===== src/rtl/safety_boot_sequencer.sv =====
// Boot-and-monitor master: writes per-core boot address and fetch-enable over a
// single-outstanding register bus, then polls core status until EOC, error or timeout.
module safety_boot_sequencer #(
  parameter int                   AddrWidth        = 32,
  parameter int                   DataWidth        = 32,
  parameter int                   NumCores         = 2,
  parameter logic [AddrWidth-1:0] SocCtrlBase      = 32'h0020_0000,
  parameter logic [AddrWidth-1:0] CoreStride       = 32'h0000_1000,
  parameter logic [AddrWidth-1:0] BootAddrOffset   = 32'h0000_0000,
  parameter logic [AddrWidth-1:0] FetchEnOffset    = 32'h0000_0004,
  parameter logic [AddrWidth-1:0] CoreStatusOffset = 32'h0000_0008,
  parameter int                   PollInterval     = 64,
  parameter int                   TimeoutCycles    = 2**20
) (
  input  logic                          clk_i,
  input  logic                          rst_i,
  input  logic                          start_i,
  input  logic                          mode_i,
  input  logic [NumCores-1:0]           core_mask_i,
  input  logic [NumCores*AddrWidth-1:0] boot_addr_i,
  output logic                          req_valid_o,
  input  logic                          req_ready_i,
  output logic [AddrWidth-1:0]          req_addr_o,
  output logic                          req_write_o,
  output logic [DataWidth-1:0]          req_wdata_o,
  input  logic                          rsp_valid_i,
  input  logic [DataWidth-1:0]          rsp_rdata_i,
  input  logic                          rsp_error_i,
  output logic                          busy_o,
  output logic                          done_o,
  output logic                          fail_o,
  output logic [NumCores-1:0]           core_done_o,
  output logic [NumCores*31-1:0]        exit_code_o
);

  localparam int CW = (NumCores > 1) ? $clog2(NumCores) : 1;
  localparam int TW = (TimeoutCycles > 1) ? $clog2(TimeoutCycles + 1) : 1;
  localparam int PW = $clog2(PollInterval + 1);
  localparam logic [TW-1:0] TMO_MAX   = TW'(TimeoutCycles);
  localparam logic [PW-1:0] POLL_LAST = PW'(PollInterval - 1);

  typedef enum logic [2:0] {
    S_IDLE, S_WR_BOOT, S_WR_FETCH, S_WAIT, S_RD_STATUS, S_NEXT, S_FINISH
  } state_t;

  state_t                        r_state;
  logic [CW-1:0]                 r_core;
  logic                          r_mode;
  logic [NumCores-1:0]           r_mask;
  logic [NumCores*AddrWidth-1:0] r_boot;
  logic                          r_req_valid;
  logic [AddrWidth-1:0]          r_req_addr;
  logic                          r_req_write;
  logic [DataWidth-1:0]          r_req_wdata;
  logic                          r_pending;
  logic                          r_busy;
  logic                          r_done;
  logic                          r_fail;
  logic [NumCores-1:0]           r_core_done;
  logic [NumCores*31-1:0]        r_exit;
  logic                          r_tmo_armed;
  logic [TW-1:0]                 r_tmo_cnt;
  logic [PW-1:0]                 r_wait_cnt;

  logic                 w_accept;
  logic                 w_rsp;
  logic                 w_tmo;
  logic                 w_eoc;
  logic [NumCores-1:0]  w_done_set;
  logic [NumCores-1:0]  w_pend;
  logic [CW-1:0]        w_rr;
  logic                 w_has_next;
  logic [CW-1:0]        w_next;
  logic [CW-1:0]        w_first_en;
  logic [CW-1:0]        w_start_core;
  logic [AddrWidth-1:0] w_boot_next;
  logic [AddrWidth-1:0] w_boot_start;

  function automatic logic [AddrWidth-1:0] reg_addr(input logic [CW-1:0] k,
                                                    input logic [AddrWidth-1:0] off);
    return SocCtrlBase + AddrWidth'(k) * CoreStride + off;
  endfunction

  // Lowest set mask bit at or above index 'from'.
  function automatic logic [CW-1:0] first_from(input logic [NumCores-1:0] m, input int from);
    logic [CW-1:0] idx;
    idx = '0;
    for (int i = NumCores - 1; i >= 0; i--)
      if (i >= from && m[CW'(i)]) idx = CW'(i);
    return idx;
  endfunction

  function automatic logic any_from(input logic [NumCores-1:0] m, input int from);
    logic hit;
    hit = 1'b0;
    for (int i = 0; i < NumCores; i++)
      if (i >= from && m[CW'(i)]) hit = 1'b1;
    return hit;
  endfunction

  // Round-robin: first set bit strictly after k, wrapping back to k itself last.
  function automatic logic [CW-1:0] rr_pick(input logic [NumCores-1:0] m, input logic [CW-1:0] k);
    logic [CW-1:0] idx;
    logic          hit;
    int            j;
    idx = k;
    hit = 1'b0;
    for (int i = 1; i <= NumCores; i++) begin
      j = (int'(k) + i) % NumCores;
      if (!hit && m[CW'(j)]) begin
        idx = CW'(j);
        hit = 1'b1;
      end
    end
    return idx;
  endfunction

  always_comb begin
    w_accept     = r_req_valid & req_ready_i;
    w_rsp        = rsp_valid_i & (r_pending | w_accept);
    w_tmo        = (TimeoutCycles != 0) && r_tmo_armed && (r_tmo_cnt == TMO_MAX);
    w_eoc        = rsp_rdata_i[31] & ~rsp_error_i;
    w_done_set   = r_core_done | (w_eoc ? (NumCores'(1) << r_core) : '0);
    w_pend       = r_mask & ~w_done_set;
    w_rr         = rr_pick(w_pend, r_core);
    w_has_next   = any_from(r_mask, int'(r_core) + 1);
    w_next       = first_from(r_mask, int'(r_core) + 1);
    w_first_en   = first_from(r_mask, 0);
    w_start_core = first_from(core_mask_i, 0);
    w_boot_next  = r_boot[int'(w_next)*AddrWidth +: AddrWidth];
    w_boot_start = boot_addr_i[int'(w_start_core)*AddrWidth +: AddrWidth];
  end

  always_ff @(posedge clk_i) begin
    if (rst_i) begin
      r_state     <= S_IDLE;
      r_core      <= '0;
      r_mode      <= 1'b0;
      r_mask      <= '0;
      r_boot      <= '0;
      r_req_valid <= 1'b0;
      r_req_addr  <= '0;
      r_req_write <= 1'b0;
      r_req_wdata <= '0;
      r_pending   <= 1'b0;
      r_busy      <= 1'b0;
      r_done      <= 1'b0;
      r_fail      <= 1'b0;
      r_core_done <= '0;
      r_exit      <= '0;
      r_tmo_armed <= 1'b0;
      r_tmo_cnt   <= '0;
      r_wait_cnt  <= '0;
    end else begin
      r_done <= 1'b0;
      if (r_tmo_armed && r_tmo_cnt != TMO_MAX) r_tmo_cnt <= r_tmo_cnt + 1'b1;
      if (w_accept) r_req_valid <= 1'b0;
      if (w_accept && !rsp_valid_i) r_pending <= 1'b1;
      if (w_rsp) r_pending <= 1'b0;

      case (r_state)
        S_IDLE: begin
          if (start_i) begin
            r_core_done <= '0;
            r_exit      <= '0;
            r_fail      <= 1'b0;
            r_mode      <= mode_i;
            r_mask      <= core_mask_i;
            r_boot      <= boot_addr_i;
            r_tmo_armed <= 1'b0;
            r_tmo_cnt   <= '0;
            if (core_mask_i == '0) begin
              r_done <= 1'b1;
            end else begin
              r_busy      <= 1'b1;
              r_core      <= w_start_core;
              r_req_valid <= 1'b1;
              r_req_write <= 1'b1;
              r_req_addr  <= reg_addr(w_start_core, BootAddrOffset);
              r_req_wdata <= DataWidth'(w_boot_start);
              r_state     <= S_WR_BOOT;
            end
          end
        end

        S_WR_BOOT: begin
          if (w_rsp) begin
            if (rsp_error_i || w_tmo) begin
              r_fail  <= 1'b1;
              r_state <= S_FINISH;
            end else begin
              r_req_valid <= 1'b1;
              r_req_write <= 1'b1;
              r_req_addr  <= reg_addr(r_core, FetchEnOffset);
              r_req_wdata <= DataWidth'(1);
              if (!r_tmo_armed) begin
                r_tmo_armed <= 1'b1;
                r_tmo_cnt   <= '0;
              end
              r_state <= S_WR_FETCH;
            end
          end
        end

        S_WR_FETCH: begin
          if (w_rsp) begin
            if (rsp_error_i || w_tmo) begin
              r_fail  <= 1'b1;
              r_state <= S_FINISH;
            end else if (!r_mode && w_has_next) begin
              r_core      <= w_next;
              r_req_valid <= 1'b1;
              r_req_write <= 1'b1;
              r_req_addr  <= reg_addr(w_next, BootAddrOffset);
              r_req_wdata <= DataWidth'(w_boot_next);
              r_state     <= S_WR_BOOT;
            end else begin
              if (!r_mode) r_core <= w_first_en;
              r_wait_cnt <= '0;
              r_state    <= S_WAIT;
            end
          end
        end

        S_WAIT: begin
          if (w_tmo) begin
            r_fail  <= 1'b1;
            r_state <= S_FINISH;
          end else if (r_wait_cnt == POLL_LAST) begin
            r_req_valid <= 1'b1;
            r_req_write <= 1'b0;
            r_req_addr  <= reg_addr(r_core, CoreStatusOffset);
            r_req_wdata <= '0;
            r_state     <= S_RD_STATUS;
          end else begin
            r_wait_cnt <= r_wait_cnt + 1'b1;
          end
        end

        S_RD_STATUS: begin
          if (w_rsp) begin
            // EOC is recorded even when a timeout lands in the same cycle.
            if (w_eoc) begin
              r_core_done[r_core]           <= 1'b1;
              r_exit[int'(r_core)*31 +: 31] <= rsp_rdata_i[30:0];
              if (rsp_rdata_i[30:0] != '0) r_fail <= 1'b1;
            end
            if (rsp_error_i || w_tmo) begin
              r_fail  <= 1'b1;
              r_state <= S_FINISH;
            end else if (r_mode) begin
              r_wait_cnt <= '0;
              r_state    <= w_eoc ? S_NEXT : S_WAIT;
            end else if (w_pend == '0) begin
              r_state <= S_FINISH;
            end else begin
              r_core     <= w_rr;
              r_wait_cnt <= '0;
              r_state    <= S_WAIT;
            end
          end
        end

        S_NEXT: begin
          if (w_tmo) begin
            r_fail  <= 1'b1;
            r_state <= S_FINISH;
          end else if (w_has_next) begin
            r_core      <= w_next;
            r_req_valid <= 1'b1;
            r_req_write <= 1'b1;
            r_req_addr  <= reg_addr(w_next, BootAddrOffset);
            r_req_wdata <= DataWidth'(w_boot_next);
            r_state     <= S_WR_BOOT;
          end else begin
            r_state <= S_FINISH;
          end
        end

        S_FINISH: begin
          r_done      <= 1'b1;
          r_busy      <= 1'b0;
          r_tmo_armed <= 1'b0;
          r_state     <= S_IDLE;
        end

        default: r_state <= S_IDLE;
      endcase
    end
  end

  assign req_valid_o = r_req_valid;
  assign req_addr_o  = r_req_addr;
  assign req_write_o = r_req_write;
  assign req_wdata_o = r_req_wdata;
  assign busy_o      = r_busy;
  assign done_o      = r_done;
  assign fail_o      = r_fail;
  assign core_done_o = r_core_done;
  assign exit_code_o = r_exit;

endmodule


===== config.mk =====
export PLATFORM = ihp-sg13g2
export DESIGN_NAME = safety_boot_sequencer
export DESIGN_NICKNAME = d
export VERILOG_FILES = /design/src/rtl/safety_boot_sequencer.sv
export SDC_FILE = /design/constraint.sdc
export NUM_CORES = 1
export LEC_CHECK = 0
export BUFFER_PORTS_ARGS = -buffer_cell sg13g2_buf_2
export CORE_UTILIZATION = 30
export DETAILED_ROUTE_END_ITERATION = 7
export GPL_TIMING_DRIVEN = 0
export PLACE_DENSITY = 0.5
export SLEW_MARGIN = 10
export SYNTH_ARGS = -nofsm -noshare
export SYNTH_HDL_FRONTEND = slang
export SYNTH_SLANG_ARGS = --single-unit
export TNS_END_PERCENT = 10

===== constraint.sdc =====
create_clock -name clk_i -period 1.52 [get_ports clk_i]
set_clock_uncertainty 0.2 [all_clocks]
set_input_delay 0.228 -clock clk_i [delete_from_list [all_inputs] [get_ports clk_i]]
set_output_delay 0.228 -clock clk_i [all_outputs]
set_load 0.01 [all_outputs]

==> impl_metrics.yaml, run 1 <==
place:
  placed_cell_area_sq_um: 19500
  port_buffers: 175
  place_ws_ns: -0.927
  numPlacedInstances: 1367
  gp_congestion: 0.546
  hpwlAfterDp_mm: 32.8
timing:
  final_period_demand_of_the_worst_path_ns: 1.69
  drv_slew: 0
  max-slew-margin-rel_pct: 88.9
  worst_hold_margin_ns: 0.0137
  setup_viol_count_final: 102
  max_fanout_violation_count: 1
  worst_pin_slew_ns: 0.279
  achievable-frequency_mhz: 592
  hold_viol_final: 0
  grt_setup_unrepaired: "true"
  final_worst_path_setup_slack_ns: -0.169
  final.period_utilization_pct: 111
yosys:
  synth_top_cell_by_area: "sg13g2_dfrbpq_1"
  synth_largest_type_area_fraction_pct: 53.9
  postSynth.topFlopCell: "sg13g2_dfrbpq_1"
  synth.ff_latch_count: 174
  synth_cell_types: 36
  netlist_top_cells_count: "174 x sg13g2_dfrbpq_1, 104 x sg13g2_a22oi_1, 102 x sg13g2_nor2_1"
  netlist_area_sq_um: 15800
  syn-instance-count: 927
  number_of_warnings_printed_during_yosys_synthesis: 1
  post-synth-top-count-cell: "sg13g2_dfrbpq_1"
  synth_seq_area_share_pct: 53.9
  synthesis.area_per_instance_sq_um: 17.1
  synth_area_leaders: "sg13g2_dfrbpq_1 54%, sg13g2_a22oi_1 7.1%, sg13g2_nor2_1 4.7%, sg13g2_nand2_1 4.6%, sg13g2_a21oi_1 4.3%"
setup_path:
  criticalPathCategory: "register to register"
  worstPathCellList: "nor4_2 -> nand4_1 -> or3_1 -> a21o_1 -> buf_8 -> buf_1 -> buf_8 -> buf_8 -> and3_2 -> nor3_2"
  timing.reg2reg.worst_path_depth: 10
  r2r_end: "req_wdata_o[1]"
  max_stage_delay_ns: 0.22
  cpMaxStageDelayCell: "sg13g2_or3_1"
  startpoint_type: "register"
  worst_ep_required_time_ns: 1.56
  rrSetupSlack_ns: -0.17
  crit_top_cell: "sg13g2_buf_8"
  worst-path-max-fanout: 8
  worstPathArrival_ns: 1.73
  critical_path_capture_point_type: "register"
  r2r-start: "r_tmo_cnt[10]"
cells_and_area:
  nFillCells: 3101
  design_area_sq_um: 24100
  final_cell_count_no_fill: 1564
  antenna_cells: 0
  syn_to_final_growth_pct: 52.3
  fraction_of_final_layout_cells_with_drive_strength_greater_than_1_pct: 28.6
  finalNetCount: 1656
global_routing:
  grt.total_usage_pct: 8.13
  grt_start_max_net_pins: 17
  initial_antenna_violation_count: 0
  vias_in_the_first_global_route: 9028
  grt_pass1_wl_mm: 65.4
  global_route_total_overflow: 0
pwr:
  standby_leakage_power_nw: 1910
  sw_frac_of_total_pct: 25.0
  power.sequential.fraction_pct: 43.1
  power.combinational.fraction_pct: 29.3
  peakVddDrop_uv: 15500
  p_int_mw: 12.9
  cellPowerDensity_nw_per_um2: 715
  pwr-share-clk_pct: 27.6
  netSwitchingPower_mw: 4.31
drt:
  via_density_per_instance: 5.38
  detail_route.iter0.violations: 348
  avgRoutedWirePerCell_microns: 27.9
  drt_wl_total_mm: 43.7
  final_antenna_net_count: 0
  via_count: 8412
  drc: 0
  firstDrtPassIters: 4
die:
  tapcell.inserted: 0
  dieHeight_microns: 265
  die_width_microns: 265
  core_area_sq_um: 51900
  ios: 238
  die_footprint_sq_um: 70000
  start_util_pct: 30.5
  placementRows: 60
outcome:
  failed_checks: "max-fanout violations, negative setup slack"
  run_status: "finished, violations left"
clocking:
  numCtsBuffers: 49
  worst_skew_pair.late_latency_ns: 0.37
  ctsRootBufferMaster: "sg13g2_buf_8"
  htree_num_levels: 5
  clock_sink_count: 174
  clkTransAtPathRegs_ns: 0.03
  cts.path.max_buffers: 3
  cts_tree: "done"
min_path:
  worst_hold_path.num_cells: 4
  holdCritPathClass: "input port to register"
  min_from: "rsp_valid_i"
  holdPathEnd: "r_state[0]"
run:
  max_cap_viol_count: 0
==> cells in the final DEF, fill, tap and decap left out, types with 5 or more instances in the layout <==
cell type	Yosys	routed
sg13g2_nand4_1	13	13
sg13g2_o21ai_1	18	18
sg13g2_buf_8	6	78
sg13g2_xnor2_1	7	7
sg13g2_buf_1	72	120
sg13g2_nor2_2	3	8
sg13g2_dfrbpq_2	0	15
sg13g2_dlygate4sd3_1	0	71
sg13g2_dfrbpq_1	174	159
sg13g2_nor2_1	102	97
sg13g2_a21oi_2	19	26
sg13g2_xor2_1	11	11
sg13g2_inv_1	17	28
sg13g2_nand3_1	17	17
sg13g2_nand2_2	1	6
sg13g2_a21o_1	6	6
sg13g2_a22oi_1	104	104
sg13g2_tielo	1	28
sg13g2_buf_2	25	216
sg13g2_buf_4	5	16
sg13g2_a221oi_1	5	5
sg13g2_nor3_1	34	19
sg13g2_tiehi	1	174
sg13g2_buf_16	2	32
sg13g2_nand2_1	100	95
sg13g2_nor3_2	19	34
sg13g2_nor4_2	1	5
sg13g2_a21oi_1	75	68
sg13g2_and3_1	36	35
sg13g2_nor4_1	16	12
sg13g2_and2_1	9	9
==> cells by family (layout without fill, tap and decap cells) <==
group           Yosys count  after routing  share of synthesized area, %
other cells               2            202                        0.0918
compound gates          227            227                          15.1
flops                   174            174                          53.9
xor+xnor                 18             18                          1.65
simple gates            375            375                          21.5
buf+inv                 127            564                          7.25
mux                       4              4                         0.459
==> critical path, delay by kind of cell, from the launching register on <==
| family | cells | cell delay [ns] |
|---|---|---|
| buffers and inverters | 4 | 0.34 |
| AND/OR/NAND/NOR | 5 | 0.70 |
| AO/OA/AOI/OAI | 1 | 0.14 |
| flip-flops | 1 | 0.19 |
==> power groups by stage <==
stage | Sequential (mW) | Clock (mW) | Combinational [mW]
final | 7.43 | 4.76 | 5.05
after global routing | 7.49 | 5.05 | 5.46
after CTS | 7.43 | 4.83 | 4.43
after detailed placement | 7.48 | 0 | 3.78
after global placement | 7.47 | 0 | 3.54
after floorplan | 7.50 | 0 | 2.30
==> final cells by class <==
class / instances / area [sq um] / share of cell area [%]
sequential: 174 / 8550 / 35.5
clock inverter: 14 / 76.2 / 0.316
buffer: 106 / 1430 / 5.93
inverter: 17 / 102 / 0.422
timing repair buffer: 377 / 4570 / 19.0
multi-input combinational: 624 / 6400 / 26.5
tie: 202 / 1470 / 6.08
clock buffer: 50 / 1510 / 6.27
==> metal layers <==
| layer | vias to the layer above | share of wire [%] | wire length, microns | track usage (%) |
|---|---|---|---|---|
| Metal1 | 4450 | - | - | - |
| Metal2 | 3827 | 53 | 23300 | 19.7 |
| Metal3 | 133 | 45 | 19600 | 13.3 |
| Metal4 | 2 | 1.9 | 813 | 0.0862 |
| Metal5 | - | 0.032 | 14 | 0 |
==> how the worst max path moves through the flow <==
stage / start / to / slack, ns / depth (start not counted)
floorplan: r_tmo_cnt[2] / req_wdata_o[10] / -0.02 / 10
global placement: start_i / exit_code_o[37] / -0.49 / 11
detailed placement: req_ready_i / req_valid_o / -0.93 / 13
CTS: r_tmo_cnt[2] / req_valid_o / -0.21 / 11
global route: r_wait_cnt[1] / req_valid_o / -0.25 / 11
finish: r_tmo_cnt[10] / req_wdata_o[1] / -0.17 / 10
==> sequential cells by signal, summed over array words and instances (netlist names), 3 cells and up <==
register,cells
req_addr_o,4
r_tmo_cnt,21
exit_code_o,62
r_wait_cnt,7
r_boot,32
req_wdata_o,32
r_state,3
==> per-stage QoR <==
stage	power (mW)	TNS (ns)	utilization (%)
6_report	17.2	-10.03	46.4
5_1_grt	18.0	-20.32	46.4
4_1_cts	16.7	-10.48	44.7
3_5_place_dp	11.3	-92.87	37.5
3_3_place_gp	11.0	-49.52	36.6
2_1_floorplan	9.81	-0.755	-
==> repair_timing <==
item,CTS,global route
setup endpoints to repair,168,156
resized for setup,139,99
hold endpoints to repair,128,0
pin swaps,26,48
hold buffers,71,0
setup buffers,48,18
Note: power is estimated with default switching activity, not from simulation.
==> run 2, diff against run 1 <==
--- a/config.mk
+++ b/config.mk
@@ -9,7 +9,7 @@
 export CORE_UTILIZATION = 30
 export DETAILED_ROUTE_END_ITERATION = 7
 export GPL_TIMING_DRIVEN = 0
-export PLACE_DENSITY = 0.5
+export PLACE_DENSITY = 0.48
 export SLEW_MARGIN = 10
 export SYNTH_ARGS = -nofsm -noshare
 export SYNTH_HDL_FRONTEND = slang
==> constraint.sdc (replaced) <==
create_clock -name clk_i -period 2.1 [get_ports clk_i]
set_clock_uncertainty 0.2 [all_clocks]
set_input_delay 0.315 -clock clk_i [delete_from_list [all_inputs] [get_ports clk_i]]
set_output_delay 0.315 -clock clk_i [all_outputs]
set_load 0.01 [all_outputs]
==> run 2 against run 1 <==
The run ends with max-fanout violations unresolved. Cell area is 8.0% lower. Hold slack better by 0.035 ns. Final cell count fell by 3.8%. Power is 33% lower. Sequential share of layout area up 3.0 points. Die area stayed put. Flip-flop and latch count stayed put. Combinational power fell by 44%. Clock-buffer cell count down 1. Via count shrank 2.2%. Largest cell class unchanged.
==> impl_metrics.yaml, run 2 (synthesis gave the netlist of run 1 again) <==
drt:
  via_density_per_instance: 5.47
  final_antenna_net_count: 0
  detail_route.iter0.violations: 293
  routedLengthmetal2_mm: 21.9
  metal3RoutedLength_mm: 19.9
  metal4_wirelength_microns: 900
  firstDrtPassIters: 4
  via_count: 8224
  avgRoutedWirePerCell_microns: 28.4
  drt_wl_total_mm: 42.8
  drc: 0
die:
  die_width_microns: 265
  placementRows: 60
  tapcell.inserted: 0
  core_area_sq_um: 51900
  start_util_pct: 30.5
  ios: 238
  die_footprint_sq_um: 70000
  dieHeight_microns: 265
timing:
  max-slew-margin-rel_pct: 80.7
  hold_viol_final: 0
  worst_pin_slew_ns: 0.484
  setup_viol_count_final: 0
  achievable-frequency_mhz: 500
  final.period_utilization_pct: 95.3
  grt_setup_unrepaired: "true"
  max_fanout_violation_count: 1
  final_worst_path_setup_slack_ns: 0.0991
  drv_slew: 0
  final_period_demand_of_the_worst_path_ns: 2.00
global_routing:
  grt_pass1_wl_mm: 64.0
  vias_in_the_first_global_route: 8747
  grt.total_usage_pct: 8.02
  initial_antenna_violation_count: 0
  global_route_total_overflow: 0
  grt_start_max_net_pins: 17
clocking:
  worst_skew_pair.late_latency_ns: 0.37
  clkTransAtPathRegs_ns: 0.03
  numCtsBuffers: 49
  cts.path.max_buffers: 3
  htree_num_levels: 5
  clock_sink_count: 174
  ctsRootBufferMaster: "sg13g2_buf_8"
  cts_tree: "done"
setup_path:
  worst_ep_required_time_ns: 2.14
  worstPathArrival_ns: 2.04
  startpoint_type: "input port"
  worst-path-max-fanout: 8
  critical_path_capture_point_type: "register"
  startpoint: "core_mask_i[0]"
  r2r-start: "r_state[1]"
  criticalPathCategory: "input port to register"
cells_and_area:
  final_common_cell: "sg13g2_buf_2"
  nFillCells: 3248
  final_core_utilization_pct: 42.7
  finalNetCount: 1597
  syn_to_final_growth_pct: 40.1
  antenna_cells: 0
  final_cell_mix: "214 x sg13g2_buf_2, 174 x sg13g2_dfrbpq_1, 174 x sg13g2_tiehi"
  fraction_of_final_layout_cells_with_drive_strength_greater_than_1_pct: 22.1
  largest_reg_flops: 62
pwr:
  peakVddDrop_uv: 5940
  cellPowerDensity_nw_per_um2: 524
  standby_leakage_power_nw: 1980
outcome:
  run_status: "finished, violations left"
  failed_checks: "max-fanout violations"
place:
  port_buffers: 175
  hpwlAfterDp_mm: 33.6
  gp_congestion: 0.547
  place_ws_ns: -0.425
min_path:
  min_from: "req_ready_i"
  holdCritPathClass: "input port to register"
run:
  max_cap_viol_count: 0
==> run 2: cell count changes in the layout (fill, tap and decap cells not counted), sizes merged <==
cell         delta
buf            -56
dlygate4sd3     -4
==> run 2: per-stage QoR <==
step | area (sq um) | power, mW | hold WS [ns] | setup TNS [ns] | cells
floorplan | 17300 | 7.05 | 0.0495 | 0 | 1127
global placement | 18900 | 7.93 | 0.0623 | -0.0593 | 1302
detailed placement | 19300 | 8.11 | 0.0684 | -24.42 | 1367
CTS | 22100 | 11.7 | 0.0222 | 0 | 1502
global route | 22200 | 12.2 | 0.0342 | -0.0150 | 1504
finish | 22200 | 11.6 | 0.0484 | 0 | 1504
==> run 2: final timing paths <==
path                         end  slack (ns)  depth (start not counted)
setup / recovery     req_valid_o         0.1                         12
hold / removal       req_valid_o        0.05                          4
setup reg to reg  req_wdata_o[2]        0.11                         10
hold reg to reg    r_wait_cnt[6]        0.07                          2
==> run 2: layout make-up <==
class                   count  area, sq um  area share (%)
multi-input cells         624         6180            27.9
flip-flops and latches    174         8520            38.5
plain buffers             109         1050            4.72
clock buffers              49         1500            6.79
clock inverters            14         76.2           0.344
repair buffers            315         3270            14.8
tie cells                 202         1470            6.61
inverters                  17         94.3           0.426
==> run 2: critical path, cell delays in order <==
cell                  delay (ns)
sg13g2_dlygate4sd3_1        0.36
sg13g2_buf_2                0.09
sg13g2_or2_1                0.20
sg13g2_a21oi_1              0.15
sg13g2_nor4_2               0.15
sg13g2_buf_8                0.14
sg13g2_buf_16               0.08
sg13g2_buf_2                0.15
sg13g2_buf_16               0.11
sg13g2_buf_4                0.13
sg13g2_nand3_1              0.10
sg13g2_a21oi_1              0.08
==> run 2: metal layers <==
metal   track usage [%]  vias to the layer above  share of wire, %
Metal5           0.0348                        -              0.11
Metal4           0.0492                        6               2.1
Metal3             13.5                      165                47
Metal2             19.0                     3732                51
Metal1                -                     4321                 -
==> run 2: report_power, final <==
group	switching (mW)	total, mW	internal [mW]
combinational	1.59	2.81	1.22
sequential	0.199	5.37	5.17
clock	1.14	3.42	2.28
==> run 2: what timing repair did <==
| item | CTS | global route |
|---|---|---|
| pin swaps | 4 | 4 |
| setup endpoints to repair | 80 | 107 |
| gates resized for setup | 12 | 21 |
| setup buffers | 5 | 3 |
| endpoints found under the hold margin | 98 | 0 |
| hold buffers | 67 | 0 |
==> run 3, diff against run 2 <==
--- a/config.mk
+++ b/config.mk
@@ -9,6 +9,7 @@
 export CORE_UTILIZATION = 30
 export DETAILED_ROUTE_END_ITERATION = 7
 export GPL_TIMING_DRIVEN = 0
+export HOLD_SLACK_MARGIN = 0.05
 export PLACE_DENSITY = 0.48
 export SLEW_MARGIN = 10
 export SYNTH_ARGS = -nofsm -noshare
==> constraint.sdc (replaced) <==
create_clock -name clk_i -period 2.6 [get_ports clk_i]
set_clock_uncertainty 0.2 [all_clocks]
set_input_delay 0.39 -clock clk_i [delete_from_list [all_inputs] [get_ports clk_i]]
set_output_delay 0.39 -clock clk_i [all_outputs]
set_load 0.01 [all_outputs]
==> run 3 against run 2 <==
The flow still finishes with violations (max-fanout violations). Wire length fell by 0.45%. Register-to-register slack improved by 0.09 ns. Non-clock buffer count fell by 7. Sequential power fell by 19%. Combinational power fell by 20%. Via count fell by 0.97%. Power fell by 20%. Global-route usage barely moved. Clock power fell by 19%. Core utilization fell by 0.30 points. Hold slack improved by 0.024 ns. Critical endpoint is now req_wdata_o[18].
==> impl_metrics.yaml, run 3 (synthesis gave the netlist of run 1 again) <==
outcome:
  run_status: "finished, violations left"
  failed_checks: "max-fanout violations"
cells_and_area:
  nFillCells: 3258
  syn_to_final_growth_pct: 39.1
  finalNetCount: 1590
  final_core_utilization_pct: 42.4
  antenna_cells: 0
  fraction_of_final_layout_cells_with_drive_strength_greater_than_1_pct: 20.4
  final_common_cell: "sg13g2_buf_2"
  largest_reg_flops: 62
  final_cell_mix: "201 x sg13g2_buf_2, 174 x sg13g2_dfrbpq_1, 174 x sg13g2_tiehi"
timing:
  final_worst_path_setup_slack_ns: 0.196
  max-slew-margin-rel_pct: 81.8
  grt_setup_unrepaired: "false"
  worst_hold_margin_ns: 0.0727
  achievable-frequency_mhz: 416
  final.period_utilization_pct: 92.4
  setup_viol_count_final: 0
  max_fanout_violation_count: 1
  hold_viol_final: 0
  drv_slew: 0
  worst_pin_slew_ns: 0.457
  final_period_demand_of_the_worst_path_ns: 2.40
place:
  hpwlAfterDp_mm: 33.6
  gp_congestion: 0.547
  port_buffers: 175
  place_ws_ns: -0.000395
drt:
  metal4_wirelength_microns: 781
  via_density_per_instance: 5.44
  firstDrtPassIters: 4
  drc: 0
  metal3RoutedLength_mm: 19.8
  via_count: 8144
  final_antenna_net_count: 0
  drt_wl_total_mm: 42.6
  detail_route.iter0.violations: 309
  avgRoutedWirePerCell_microns: 28.4
  routedLengthmetal2_mm: 21.9
global_routing:
  vias_in_the_first_global_route: 8731
  grt_pass1_wl_mm: 63.9
  initial_antenna_violation_count: 0
  grt_start_max_net_pins: 17
  global_route_total_overflow: 0
  grt.total_usage_pct: 8.00
die:
  start_util_pct: 30.5
  placementRows: 60
  core_area_sq_um: 51900
  tapcell.inserted: 0
  dieHeight_microns: 265
  die_footprint_sq_um: 70000
  die_width_microns: 265
  ios: 238
clocking:
  htree_num_levels: 5
  clock_sink_count: 174
  worst_skew_pair.late_latency_ns: 0.37
  numCtsBuffers: 49
  cts.path.max_buffers: 3
  cts_tree: "done"
  ctsRootBufferMaster: "sg13g2_buf_8"
  clkTransAtPathRegs_ns: 0.03
  post-cts-setup-buffers: 0
min_path:
  holdCritPathClass: "register to register"
  min_from: "r_wait_cnt[6]"
  worst_hold_path.num_cells: 2
  holdPathEnd: "r_wait_cnt[6]"
pwr:
  cellPowerDensity_nw_per_um2: 424
  report.power.total_mw: 9.34
  standby_leakage_power_nw: 1990
  peakVddDrop_uv: 5240
setup_path:
  cpMaxStageDelayCell: "sg13g2_nand4_1"
  r2r_end: "req_wdata_o[18]"
  r2r-start: "r_tmo_cnt[10]"
  startpoint: "r_tmo_cnt[10]"
  worst_ep_required_time_ns: 2.64
  criticalPathCategory: "register to register"
  worst-path-max-fanout: 8
  startpoint_type: "register"
  rrSetupSlack_ns: 0.20
  worstPathArrival_ns: 2.45
  timing.reg2reg.worst_path_depth: 13
  worstPathCellList: "nor4_1 -> nand4_1 -> or3_1 -> buf_4 -> buf_1 -> a21o_1 -> buf_4 -> buf_4 -> buf_1 -> buf_8 -> buf_1 -> a21oi_2 -> nor3_2"
  max_stage_delay_ns: 0.25
  critical_path_capture_point_type: "register"
run:
  max_cap_viol_count: 0
run 3: power by group:
part | total (mW) | switching (mW) | internal, mW
sequential | 4.34 | 0.162 | 4.18
combinational | 2.24 | 1.28 | 0.963
clock | 2.76 | 0.916 | 1.84
total | 9.34 | 2.35 | 6.98
run 3: repair_timing:
item / 4_1_cts / 5_1_grt
resized for setup: 0 / 1
hold buffers: 67 / 0
setup endpoints to repair: 0 / 1
endpoints found under the hold margin: 98 / 0
run 3: layout make-up:
class	instances	area, sq um	area share [%]
Buffer	110	1050	4.79
Clock buffer	49	1500	6.83
Clock inverter	14	76.2	0.346
Inverter	17	92.5	0.420
Multi-Input combinational cell	624	6140	27.9
Sequential cell	174	8520	38.7
Tie cell	202	1470	6.66
Timing Repair Buffer	307	3160	14.3
run 3: critical path, delay by kind of cell (launching register included):
family,cells,cell delay (ns)
DFF,1,0.21
buffers and inverters,7,0.93
AOI/OAI and AO/OA,2,0.27
and+or+nand+nor,4,0.66
run 3: through the flow:
step                        TNS, ns  instances  instance area, sq um
after floorplan                   0       1127                 17300
after global placement            0       1302                 18900
after detailed placement  -0.000395       1367                 19300
after CTS                         0       1497                 22000
after global routing              0       1497                 22000
final                             0       1497                 22000
run 3: worst max path at each step:
stage / to
2_1_floorplan: req_wdata_o[10]
3_3_place_gp: exit_code_o[11]
3_5_place_dp: req_wdata_o[12]
4_1_cts: req_valid_o
5_1_grt: req_valid_o
6_report: req_wdata_o[18]
run 3: routing by layer:
layer,share of wire [%],vias up,track usage (%)
Metal4,1.8,6,0.0492
Metal1,-,4302,-
Metal5,0.13,-,0.0348
Metal2,51,3703,18.9
Metal3,47,133,13.5
